## src/rtl/instr_fetch_unit_if.sv

```systemverilog
// Instruction-memory read port: one word request, held until a single-cycle ack.
// The master holds imem_req/imem_addr stable until imem_ack; the slave returns imem_rdata with imem_ack.
interface instr_fetch_unit_if;
  logic        imem_req;
  logic [31:0] imem_addr;
  logic        imem_ack;
  logic [31:0] imem_rdata;

  modport master (
    output imem_req,
    output imem_addr,
    input  imem_ack,
    input  imem_rdata
  );

  modport slave (
    input  imem_req,
    input  imem_addr,
    output imem_ack,
    output imem_rdata
  );
endinterface

```

## src/rtl/instr_fetch_unit.sv

```systemverilog
// Fetch stage: holds PC, reads imem over req/ack, loads IR and pulses W_IR_valid (3 cycles with zero-wait memory).
// Memory stalls hold the request up to TIMEOUT cycles, then the unit latches a sticky fault until reset.
module instr_fetch_unit #(
  parameter logic [31:0] RESET_PC = 32'h0000_0000,
  parameter int          TIMEOUT  = 16
) (
  input  logic                      clk,
  input  logic                      rst,
  input  logic                      write_ir,
  input  logic                      write_pc,
  input  logic [1:0]                pc_s,
  input  logic [31:0]               b_data,
  input  logic [31:0]               f_data,
  instr_fetch_unit_if.master        imem,
  output logic [31:0]               IR,
  output logic                      W_IR_valid,
  output logic [31:0]               pc,
  output logic                      fetch_fault
);

  typedef enum logic [1:0] {
    F_IDLE  = 2'b00,
    F_REQ   = 2'b01,
    F_DONE  = 2'b10,
    F_FAULT = 2'b11
  } state_t;

  localparam int            CW       = (TIMEOUT < 2) ? 1 : $clog2(TIMEOUT);
  localparam logic [CW-1:0] CNT_LAST = CW'(TIMEOUT - 1);

  state_t        r_state,  w_state_nxt;
  logic [31:0]   r_pc,     w_pc_nxt;
  logic [31:0]   r_ir,     w_ir_nxt;
  logic          r_ir_vld, w_ir_vld_nxt;
  logic          r_req,    w_req_nxt;
  logic [31:0]   r_addr,   w_addr_nxt;
  logic          r_fault,  w_fault_nxt;
  logic [CW-1:0] r_cnt,    w_cnt_nxt;
  logic [31:0]   w_redir_pc;

  // Redirect target as seen in F_IDLE; low address bits are forced to a word boundary.
  always_comb begin
    w_redir_pc = r_pc;
    if (write_pc) begin
      case (pc_s)
        2'b01:   w_redir_pc = b_data & 32'hFFFF_FFFC;
        2'b10:   w_redir_pc = f_data & 32'hFFFF_FFFC;
        default: w_redir_pc = r_pc;
      endcase
    end
  end

  always_comb begin
    w_state_nxt  = r_state;
    w_pc_nxt     = r_pc;
    w_ir_nxt     = r_ir;
    w_ir_vld_nxt = 1'b0;
    w_req_nxt    = r_req;
    w_addr_nxt   = r_addr;
    w_fault_nxt  = r_fault;
    w_cnt_nxt    = r_cnt;

    case (r_state)
      F_IDLE: begin
        w_pc_nxt = w_redir_pc;
        if (write_ir) begin
          w_state_nxt = F_REQ;
          w_req_nxt   = 1'b1;
          w_addr_nxt  = w_redir_pc;
          w_cnt_nxt   = '0;
        end
      end

      F_REQ: begin
        // An ack in the last allowed cycle still completes the fetch.
        if (imem.imem_ack) begin
          w_state_nxt  = F_DONE;
          w_ir_nxt     = imem.imem_rdata;
          w_ir_vld_nxt = 1'b1;
          w_req_nxt    = 1'b0;
          if (write_pc && (pc_s == 2'b00)) begin
            w_pc_nxt = r_pc + 32'd4;
          end
        end else if (r_cnt == CNT_LAST) begin
          w_state_nxt = F_FAULT;
          w_req_nxt   = 1'b0;
          w_fault_nxt = 1'b1;
        end else begin
          w_cnt_nxt = r_cnt + CW'(1);
        end
      end

      // write_ir is still asserted here by the FSM; it must not restart a fetch.
      F_DONE: begin
        w_state_nxt = F_IDLE;
      end

      F_FAULT: begin
        w_state_nxt = F_FAULT;
      end

      default: begin
        w_state_nxt = F_IDLE;
      end
    endcase
  end

  always_ff @(posedge clk or negedge rst) begin
    if (!rst) begin
      r_state  <= F_IDLE;
      r_pc     <= RESET_PC;
      r_ir     <= '0;
      r_ir_vld <= 1'b0;
      r_req    <= 1'b0;
      r_addr   <= '0;
      r_fault  <= 1'b0;
      r_cnt    <= '0;
    end else begin
      r_state  <= w_state_nxt;
      r_pc     <= w_pc_nxt;
      r_ir     <= w_ir_nxt;
      r_ir_vld <= w_ir_vld_nxt;
      r_req    <= w_req_nxt;
      r_addr   <= w_addr_nxt;
      r_fault  <= w_fault_nxt;
      r_cnt    <= w_cnt_nxt;
    end
  end

  assign imem.imem_req  = r_req;
  assign imem.imem_addr = r_addr;
  assign IR             = r_ir;
  assign W_IR_valid     = r_ir_vld;
  assign pc             = r_pc;
  assign fetch_fault    = r_fault;

endmodule

```

## src/flat_wrapper.sv

```systemverilog
// flat-port wrapper written by rule: the top's interface ports become plain ports
module instr_fetch_unit_flat 
#(
  parameter logic [31:0] RESET_PC = 32'h0000_0000,
  parameter int          TIMEOUT  = 16
)
  (clk, rst, write_ir, write_pc, pc_s, b_data, f_data, IR, W_IR_valid, pc, fetch_fault, imem_imem_req, imem_imem_addr, imem_imem_ack, imem_imem_rdata);
  instr_fetch_unit_if imem_i ();
  input  logic clk;
  input  logic rst;
  input  logic write_ir;
  input  logic write_pc;
  input  logic [1:0] pc_s;
  input  logic [31:0] b_data;
  input  logic [31:0] f_data;
  output logic [31:0] IR;
  output logic W_IR_valid;
  output logic [31:0] pc;
  output logic fetch_fault;
  output wire logic [$bits(imem_i.imem_req)-1:0] imem_imem_req;
  output wire logic [$bits(imem_i.imem_addr)-1:0] imem_imem_addr;
  input wire logic [$bits(imem_i.imem_ack)-1:0] imem_imem_ack;
  input wire logic [$bits(imem_i.imem_rdata)-1:0] imem_imem_rdata;
  assign imem_imem_req = imem_i.imem_req;
  assign imem_imem_addr = imem_i.imem_addr;
  assign imem_i.imem_ack = imem_imem_ack;
  assign imem_i.imem_rdata = imem_imem_rdata;
  instr_fetch_unit #(.RESET_PC(RESET_PC), .TIMEOUT(TIMEOUT)) u_core (.clk(clk), .rst(rst), .write_ir(write_ir), .write_pc(write_pc), .pc_s(pc_s), .b_data(b_data), .f_data(f_data), .imem(imem_i), .IR(IR), .W_IR_valid(W_IR_valid), .pc(pc), .fetch_fault(fetch_fault));
endmodule
```

## config.mk

```make
export PLATFORM = ihp-sg13g2
export DESIGN_NAME = instr_fetch_unit_flat
export DESIGN_NICKNAME = d
export VERILOG_FILES = /design/src/rtl/instr_fetch_unit_if.sv /design/src/rtl/instr_fetch_unit.sv /design/src/flat_wrapper.sv
export SDC_FILE = /design/constraint.sdc
export NUM_CORES = 1
export LEC_CHECK = 0
export ABC_CLOCK_PERIOD_IN_PS = 1410
export BUFFER_PORTS_ARGS = -buffer_cell sg13g2_buf_2
export CELL_PAD_IN_SITES_DETAIL_PLACEMENT = 2
export CELL_PAD_IN_SITES_GLOBAL_PLACEMENT = 2
export CORE_MARGIN = 20
export CORE_UTILIZATION = 31
export DETAILED_ROUTE_END_ITERATION = 8
export PLACE_DENSITY_LB_ADDON = 0.1
export SYNTH_ARGS = -nofsm -noshare
export SYNTH_HDL_FRONTEND = slang
export SYNTH_SLANG_ARGS = --single-unit
```

## constraint.sdc

```tcl
create_clock -name clk -period 1.41 [get_ports clk]
set_input_delay 0.2115 -clock clk [delete_from_list [all_inputs] [get_ports clk]]
set_output_delay 0.2115 -clock clk [all_outputs]
set_load 0.02 [all_outputs]
```

Word-level counts from Yosys, hierarchy flattened. Index checks and enable logic that the tools add are counted.

Register bits: 105. Input port bits: 103. Output and inout port bits: 99. Logic and storage cells: 53.

Add/sub/neg operators: 2. Eq/ne operators: 12. Muxes and demuxes: 19. Bitwise operators: 1. Reductions and logical operators: 11.

Operators with widths (count): $pmux W32 S2 (2); $mux W32 (3); $add A32 B3 Y32 const B (1); $mux W4 (3); $reduce_and A3 Y1 (3); $ne A2 B2 Y1 const B (4); $pmux W2 S4 (1); $pmux W4 S2 (1); $eq A2 B2 Y1 const B (3); $mux W2 (3); $reduce_and A2 Y1 (3); $mux W1 (5); $add A4 B1 Y4 const B (1); $eq A2 B1 Y1 const B (2); $eq A4 B4 Y1 const B (1); $logic_not A2 Y1 (2); $reduce_and A4 Y1 (1); $ne A3 B2 Y1 const B (1); $ne A2 B1 Y1 const B (1); $pmux W1 S2 (1); $reduce_bool A2 Y1 (1); $logic_and A1 B1 Y1 (1); $not A1 Y1 (1).

Longest topological paths before layout. Gate-level depths: netlist of the first run.

Depth after elaboration: 5. Gate-level depth with buffers: 9. Gate-level depth less buffers: 5.

Worst setup path before layout of the first run. Ideal clock, no wire load.

Path type: flip-flop to flip-flop. Start: reg u_core.r_pc[8], in the netlist u_core.pc[8]. End: reg u_core.r_pc[19], in the netlist u_core.pc[19]. Library setup time: 0.138 ns. Arrival: 1.282 ns. Data required time: 1.272 ns. Setup slack: -0.011 ns. Cell stages (with the launch flop): 9. Buffers on the path: 3. Period minus slack after synthesis: 1.421 ns. Path through: dfrbpq_1 buf_16 nand3_1 or4_1 buf_8 nor3_2 buf_8 mux2_2 a221oi_1.

Longest elaborated chain between the ends: 4.

RTL lines: from (decl) (line instr_fetch_unit.sv:32) `logic [31:0] r_pc, w_pc_nxt;`; from (signal assigned) (line instr_fetch_unit.sv:120) `r_pc <= w_pc_nxt;`; $add A32 B3 Y32 (line instr_fetch_unit.sv:82) `w_pc_nxt = r_pc + 32'd4;`; $mux W32 (line instr_fetch_unit.sv:81) `if (write_pc && (pc_s == 2'b00)) begin`; $mux W32 (line instr_fetch_unit.sv:76) `if (imem.imem_ack) begin`; $pmux W32 S2 (line instr_fetch_unit.sv:63) `case (r_state)`.

Every way passes these cells. The select of a mux whose other input is x is not followed. A chain may end at the register's enable or synchronous reset.

Final worst setup path of the first run.
Start: reg u_core.r_pc[8], in the netlist u_core.pc[8]. End: reg u_core.r_pc[31], in the netlist u_core.pc[31].

Same word-level chain as after synthesis.

==> impl_metrics.ini, run 1 <==
[worst_hold_path]
min_path_cells = 2
whs_endpoint = u_core.IR[1]$_DFFE_PN0P_
hold_path_startpoint = imem_imem_rdata[1]
hold_class = in -> reg

[clock_network]
clkLatencyLatePin_ns = 0.31
cts.sinks = 105
clk_pin_slew_ns = 0.03
cts_tree = built
cts_buffers = 17
h-tree-depth = 4
clk_path_buf_depth = 2
root_buffer = buf_8

[layout]
diodes = 0
area_delta_synth_final_pct = 28.8
layout.nets = 1077
final_util_pct = 41.1
layout-drive-gt1-share_pct = 27.9

[global_route]
grt_overflow = 0
use_metal4_pct = 0.0833
grt_max_degree = 17
grtUsagemetal2_pct = 22.7
grt_pass1_vias = 6758
grt_usage_pct = 9.00
global_route.usage.metal3_pct = 14.1
grt_pass1_wl_um = 53200
grt_antenna_before_repair = 0
top_usage_layer = Metal2

[pwr]
ir_drop_uv = 13800
powerDensity_mw_per_mm2 = 1030
total_power_mw = 14.9
p_leak_nw = 1360

[job]
cap_violations = 0

[timing]
hold_slack_ns = 0.0978
tightest_slew_ns = 0.267
hold_viol = 0
relSlewSlack_pct = 89.3
fin_crit_sh_pct = 94.5
max_freq_mhz = 750
drv_slew = 0
grt_setup_unrepaired = true
min_period_ns = 1.33
setup_viol = 0
drv_fanout = 1
clock_skew_ns = 0.0116

[synthesis]
seq_area_frac_synth_pct = 45.9
syn-num-nets = 777
synth_top_area_cell = dfrbpq_1
syn_avg_cell_area_sq_um = 16.6
synth.area.top_cells = dfrbpq_1 (46%), mux2_1 (8.3%), a221oi_1 (5.7%), a22oi_1 (4.3%), o21ai_1 (4.0%)
netlist_area_sq_mm = 0.0112
ys_ff_latch = 105
synth_cell_types = 37
synthCells = 674
yosys_warnings = 1
netlist.area_leader.share_pct = 45.9

[routing]
dr.pass1.iters = 4
wl_per_cell_um = 37.2
drtIter0Drc = 295
drt_wl_total_um = 36400
via_per_inst = 6.28
vias = 6153
final_antenna_net_count = 0
drc_errors = 0

[worst_setup_path]
start_kind = flip-flop
timing.rr.start = u_core.pc[8]$_DFFE_PN0P_
crit_fanout = 7
critPathKind = reg -> reg
r2r_cells = 6
r2r_slack_ns = 0.08
critical_path_required_ns = 1.57
reg2reg_to = u_core.pc[31]$_DFFE_PN0P_
cp.arrival_ns = 1.50
end_kind = flip-flop

[die]
start_util_pct = 31.9
fp.dieW_um = 230
die-height_um = 230
coreArea_sq_mm = 0.0351
dieArea_sq_mm = 0.0530
ioPinCount = 202
rows = 49
taps = 0

[status]
violations = fanout limit
status = finished with violations

[placed_design]
gp_congestion = 0.530
post-dp-hpwl_um = 30200
port_buffers = 197
==> placed cells by master (no fill, tap or decap) <==
cell      instances
nor4_2            4
mux2_2            1
nor2b_1          20
and2_1           26
nor2_1           39
buf_16           16
and3_1            4
or4_1             4
buf_2           218
dfrbpq_2          1
nor4_1            8
a21o_1            8
xor2_1            1
dfrbpq_1        104
nand2_1          59
or2_1             4
xnor2_1           1
nor2_2            3
and4_1            6
a22oi_1          44
inv_1            41
nand4_1          11
o21ai_1          50
mux2_1           51
a21oi_1          20
or2_2             2
buf_8            14
nor3_1           13
buf_4             8
inv_2             1
nand3b_1         10
nor3_2            3
nand2b_1          5
and4_2            1
nand3_1          19
a221oi_1         44
buf_1           114
a21oi_2           1
==> synthesized netlist by cell type (all sizes together) <==
library cell / instances
a221oi: 44
buf: 72
xnor2: 1
a21oi: 21
nor2b: 20
or4: 4
nor4: 12
a21o: 8
nor2: 42
and2: 26
nand2b: 5
nand2: 59
inv: 35
nand3: 19
or2: 6
o21ai: 50
and4: 7
nor3: 16
mux2: 52
nand4: 11
dfrbpq: 105
a22oi: 44
nand3b: 10
and3: 4
xor2: 1
==> power by group <==
| part | internal (mW) | switching (mW) |
|---|---|---|
| clock | 1.72 | 0.922 |
| combinational | 2.34 | 3.43 |
| sequential | 5.91 | 0.563 |
| total | 9.96 | 4.91 |
==> repair_timing <==
| action | CTS | global route |
|---|---|---|
| gates resized for setup | 0 | 2 |
| setup buffers | 0 | 2 |
| setup endpoints to repair | 0 | 5 |
| hold buffers | 0 | 0 |
==> state kept, by name, indices dropped and copies added, names as in the netlist <==
register	count
u_core.imem.imem_addr	32
u_core.r_cnt	4
u_core.W_IR_valid	1
u_core.fetch_fault	1
u_core.IR	32
u_core.imem.imem_req	1
u_core.pc	32
u_core.r_state	2
==> critical path, cell delays in order (launching register included) <==
cell and delay (ns):
dfrbpq_2 0.21, nand3_1 0.14, or4_1 0.26, buf_4 0.11
or4_1 0.23, a22oi_1 0.13, nand3b_1 0.13
==> cell families (layout without fill, tap and decap cells) <==
| family | Yosys count | after routing | synth area share, % |
|---|---|---|---|
| DFF | 105 | 105 | 45.9 |
| muxes | 52 | 52 | 8.43 |
| AOI/OAI and AO/OA | 167 | 167 | 16.7 |
| buffers and inverters | 107 | 412 | 8.90 |
| xor gates and xnor gates | 2 | 2 | 0.259 |
| and+or+nand+nor | 241 | 241 | 19.8 |
==> through the flow <==
stage | setup slack, ns | area [sq um] | instances | setup TNS (ns)
floorplan | 0.0242 | 11200 | 674 | 0
global route | -0.00682 | 14400 | 979 | -0.00735
global placement | 0.0693 | 13600 | 953 | 0
finish | 0.0774 | 14400 | 979 | 0
detailed placement | 0.0559 | 13600 | 953 | 0
CTS | 0.0271 | 14400 | 977 | 0
==> final cells by class <==
cell class                      instances  area, sq um
Multi-Input combinational cell        462         5080
Timing Repair Buffer                  353         3230
Fill cell                            2376        20700
Inverter                               35          192
Clock buffer                           17          749
Clock inverter                          7         38.1
Sequential cell                       105         5150
==> worst max-delay path by stage <==
stage,endpoint,startpoint,depth (start not counted),slack (ns)
finish,u_core.pc[31]$_DFFE_PN0P_,u_core.pc[8]$_DFFE_PN0P_,6,0.08
global route,u_core.pc[31]$_DFFE_PN0P_,u_core.pc[10]$_DFFE_PN0P_,6,-0.007
CTS,u_core.pc[9]$_DFFE_PN0P_,u_core.pc[5]$_DFFE_PN0P_,7,0.03
detailed placement,u_core.pc[30]$_DFFE_PN0P_,pc_s[1],9,0.06
global placement,u_core.pc[30]$_DFFE_PN0P_,pc_s[1],9,0.07
floorplan,u_core.pc[19]$_DFFE_PN0P_,u_core.pc[9]$_DFFE_PN0P_,8,0.02
==> metal layers <==
metal	wire length [um]	share of wire, %	vias up
Metal2	19700	54	2944
Metal5	0	0	-
Metal3	16200	44	79
Metal4	516	1.4	0
Metal1	-	-	3130
Note: power is estimated with default switching activity, not from simulation.
==> run 2: changes to the inputs <==
--- a/config.mk
+++ b/config.mk
@@ -5,12 +5,13 @@
 export SDC_FILE = /design/constraint.sdc
 export NUM_CORES = 1
 export LEC_CHECK = 0
-export ABC_CLOCK_PERIOD_IN_PS = 1410
+export ABC_CLOCK_PERIOD_IN_PS = 1600
 export BUFFER_PORTS_ARGS = -buffer_cell sg13g2_buf_2
 export CELL_PAD_IN_SITES_DETAIL_PLACEMENT = 2
 export CELL_PAD_IN_SITES_GLOBAL_PLACEMENT = 2
+export CORE_ASPECT_RATIO = 1.4
 export CORE_MARGIN = 20
-export CORE_UTILIZATION = 31
+export CORE_UTILIZATION = 35
 export DETAILED_ROUTE_END_ITERATION = 8
 export PLACE_DENSITY_LB_ADDON = 0.1
 export SYNTH_ARGS = -nofsm -noshare
==> constraint.sdc (replaced) <==
create_clock -name clk -period 1.6 [get_ports clk]
set_input_delay 0.24 -clock clk [delete_from_list [all_inputs] [get_ports clk]]
set_output_delay 0.24 -clock clk [all_outputs]
set_load 0.02 [all_outputs]
==> impl_metrics.ini, run 2 (same netlist as run 1, synthesis figures left out) <==
[status]
violations = fanout limit
status = finished with violations

[layout]
final_common_cell = buf_2
layout-drive-gt1-share_pct = 25.7
layout.nets = 1046
diodes = 0
layout_common_cells = buf_2 (211), buf_1 (109), dfrbpq_1 (105)
area_delta_synth_final_pct = 24.2

[timing]
drv_slew = 0
relSlewSlack_pct = 85.8
max_freq_mhz = 674
fin_crit_sh_pct = 92.7
tightest_slew_ns = 0.355
grt_setup_unrepaired = false
clock_skew_ns = 0.00641
fin_ws_ns = 0.116
drv_fanout = 1
hold_viol = 0
min_period_ns = 1.48
setup_viol = 0
setup_tns_ns = 0

[worst_setup_path]
crit_fanout = 8
cp_cell_sequence = nand3_1 > or4_1 > nor3_2 > mux2_2 > a221oi_1
critPathKind = reg -> reg
slowest_delay_ns = 0.32
critPathTopFamily = simple AND/OR/NAND/NOR gates
start_kind = flip-flop
cp.arrival_ns = 1.63
path_buf_inv = 0
critical_path_required_ns = 1.75
crit_path_top_delay_cell = nor3_2
end_kind = flip-flop

[clock_network]
cts_buffers = 17
clk_path_buf_depth = 2
cts.sinks = 105
h-tree-depth = 4
clkLatencyLatePin_ns = 0.30
clk_pin_slew_ns = 0.03
root_buffer = buf_8
cts_resized = 0
cts_setup_buffers = 0
ctsHoldBuffers = 0
cts_tree = built

[die]
dieArea_sq_mm = 0.0481
coreArea_sq_mm = 0.0313
start_util_pct = 35.8
ioPinCount = 202
taps = 0
fp.dieW_um = 191
die-height_um = 252
rows = 55

[routing]
dr.pass1.iters = 4
drtIter0Drc = 362
route.metal4.wl_um = 989
wl_metal3_um = 15700
final_antenna_net_count = 0
wl_metal2_um = 19000
wl_per_cell_um = 37.6
drt_wl_total_um = 35600
drc_errors = 0
vias = 6214
via_per_inst = 6.55

[placed_design]
place_ws_ns = 0.0884
port_buffers = 197
post-dp-hpwl_um = 29200
gp_congestion = 0.572

[pwr]
ir_drop_uv = 16000
p_leak_nw = 1140
powerDensity_mw_per_mm2 = 930

[job]
cap_violations = 0

[global_route]
grt_usage_pct = 9.89
grt_pass1_vias = 6673
grt_antenna_before_repair = 0
grt_overflow = 0
grt_pass1_wl_um = 52800
grt_max_degree = 17

[worst_hold_path]
hold_class = in -> reg
## run 2: cell types whose count changed in the layout (fill, tap and decap cells not counted), sizes merged
| cell | change |
|---|---|
| buf | -31 |
## run 2: layer usage
layer | GRT usage [%] | part of all wire (%)
Metal2 | 25.5 | 53
Metal5 | 0 | 0
Metal3 | 15.0 | 44
Metal4 | 0.339 | 2.8
## run 2: worst reg2reg max path, stage delays in order (launching register included)
cell      delay [ns]
dfrbpq_1        0.18
nand3_1         0.20
or4_1           0.28
nor3_2          0.32
mux2_2          0.26
a221oi_1        0.10
## run 2: layout make-up
type | instances | area, sq um
Fill cell | 2092 | 17400
Sequential cell | 105 | 5140
Multi-Input combinational cell | 462 | 5070
Timing Repair Buffer | 322 | 2730
Clock buffer | 17 | 749
Inverter | 35 | 192
Clock inverter | 7 | 38.1
## run 2: path summary, 6_finish.rpt
| path | from | slack, ns | cells after the start | to |
|---|---|---|---|---|
| worst max register to register | u_core.pc[8]$_DFFE_PN0P_ | 0.12 | 5 | u_core.pc[19]$_DFFE_PN0P_ |
| max in group asynchronous | rst | 0.87 | 3 | u_core.imem.imem_addr[22]$_DFFE_PN0P_ |
| min in group asynchronous | rst | 0.21 | 1 | u_core.pc[27]$_DFFE_PN0P_ |
| worst min-delay path | imem_imem_rdata[17] | 0.13 | 2 | u_core.IR[17]$_DFFE_PN0P_ |
| worst max-delay path | u_core.pc[8]$_DFFE_PN0P_ | 0.12 | 5 | u_core.pc[19]$_DFFE_PN0P_ |
| worst min register to register | u_core.fetch_fault$_DFFE_PN0P_ | 0.29 | 1 | u_core.fetch_fault$_DFFE_PN0P_ |
## run 2: metrics by stage
stage               util, %  total power, mW  hold WS (ns)  std cells  instance area [sq um]
detailed placement     41.9             10.7         0.280        924                  13100
finish                 44.4             13.0         0.134        948                  13900
global placement       41.9             10.5         0.272        924                  13100
global route           44.4             13.7         0.104        948                  13900
CTS                    44.4             13.1         0.112        948                  13900
floorplan                 -             8.72         0.278        674                  11200
## run 2: power breakdown
part	internal [mW]	switching [mW]
combinational	1.92	2.91
clock	1.51	0.836
sequential	5.20	0.576
total	8.64	4.32
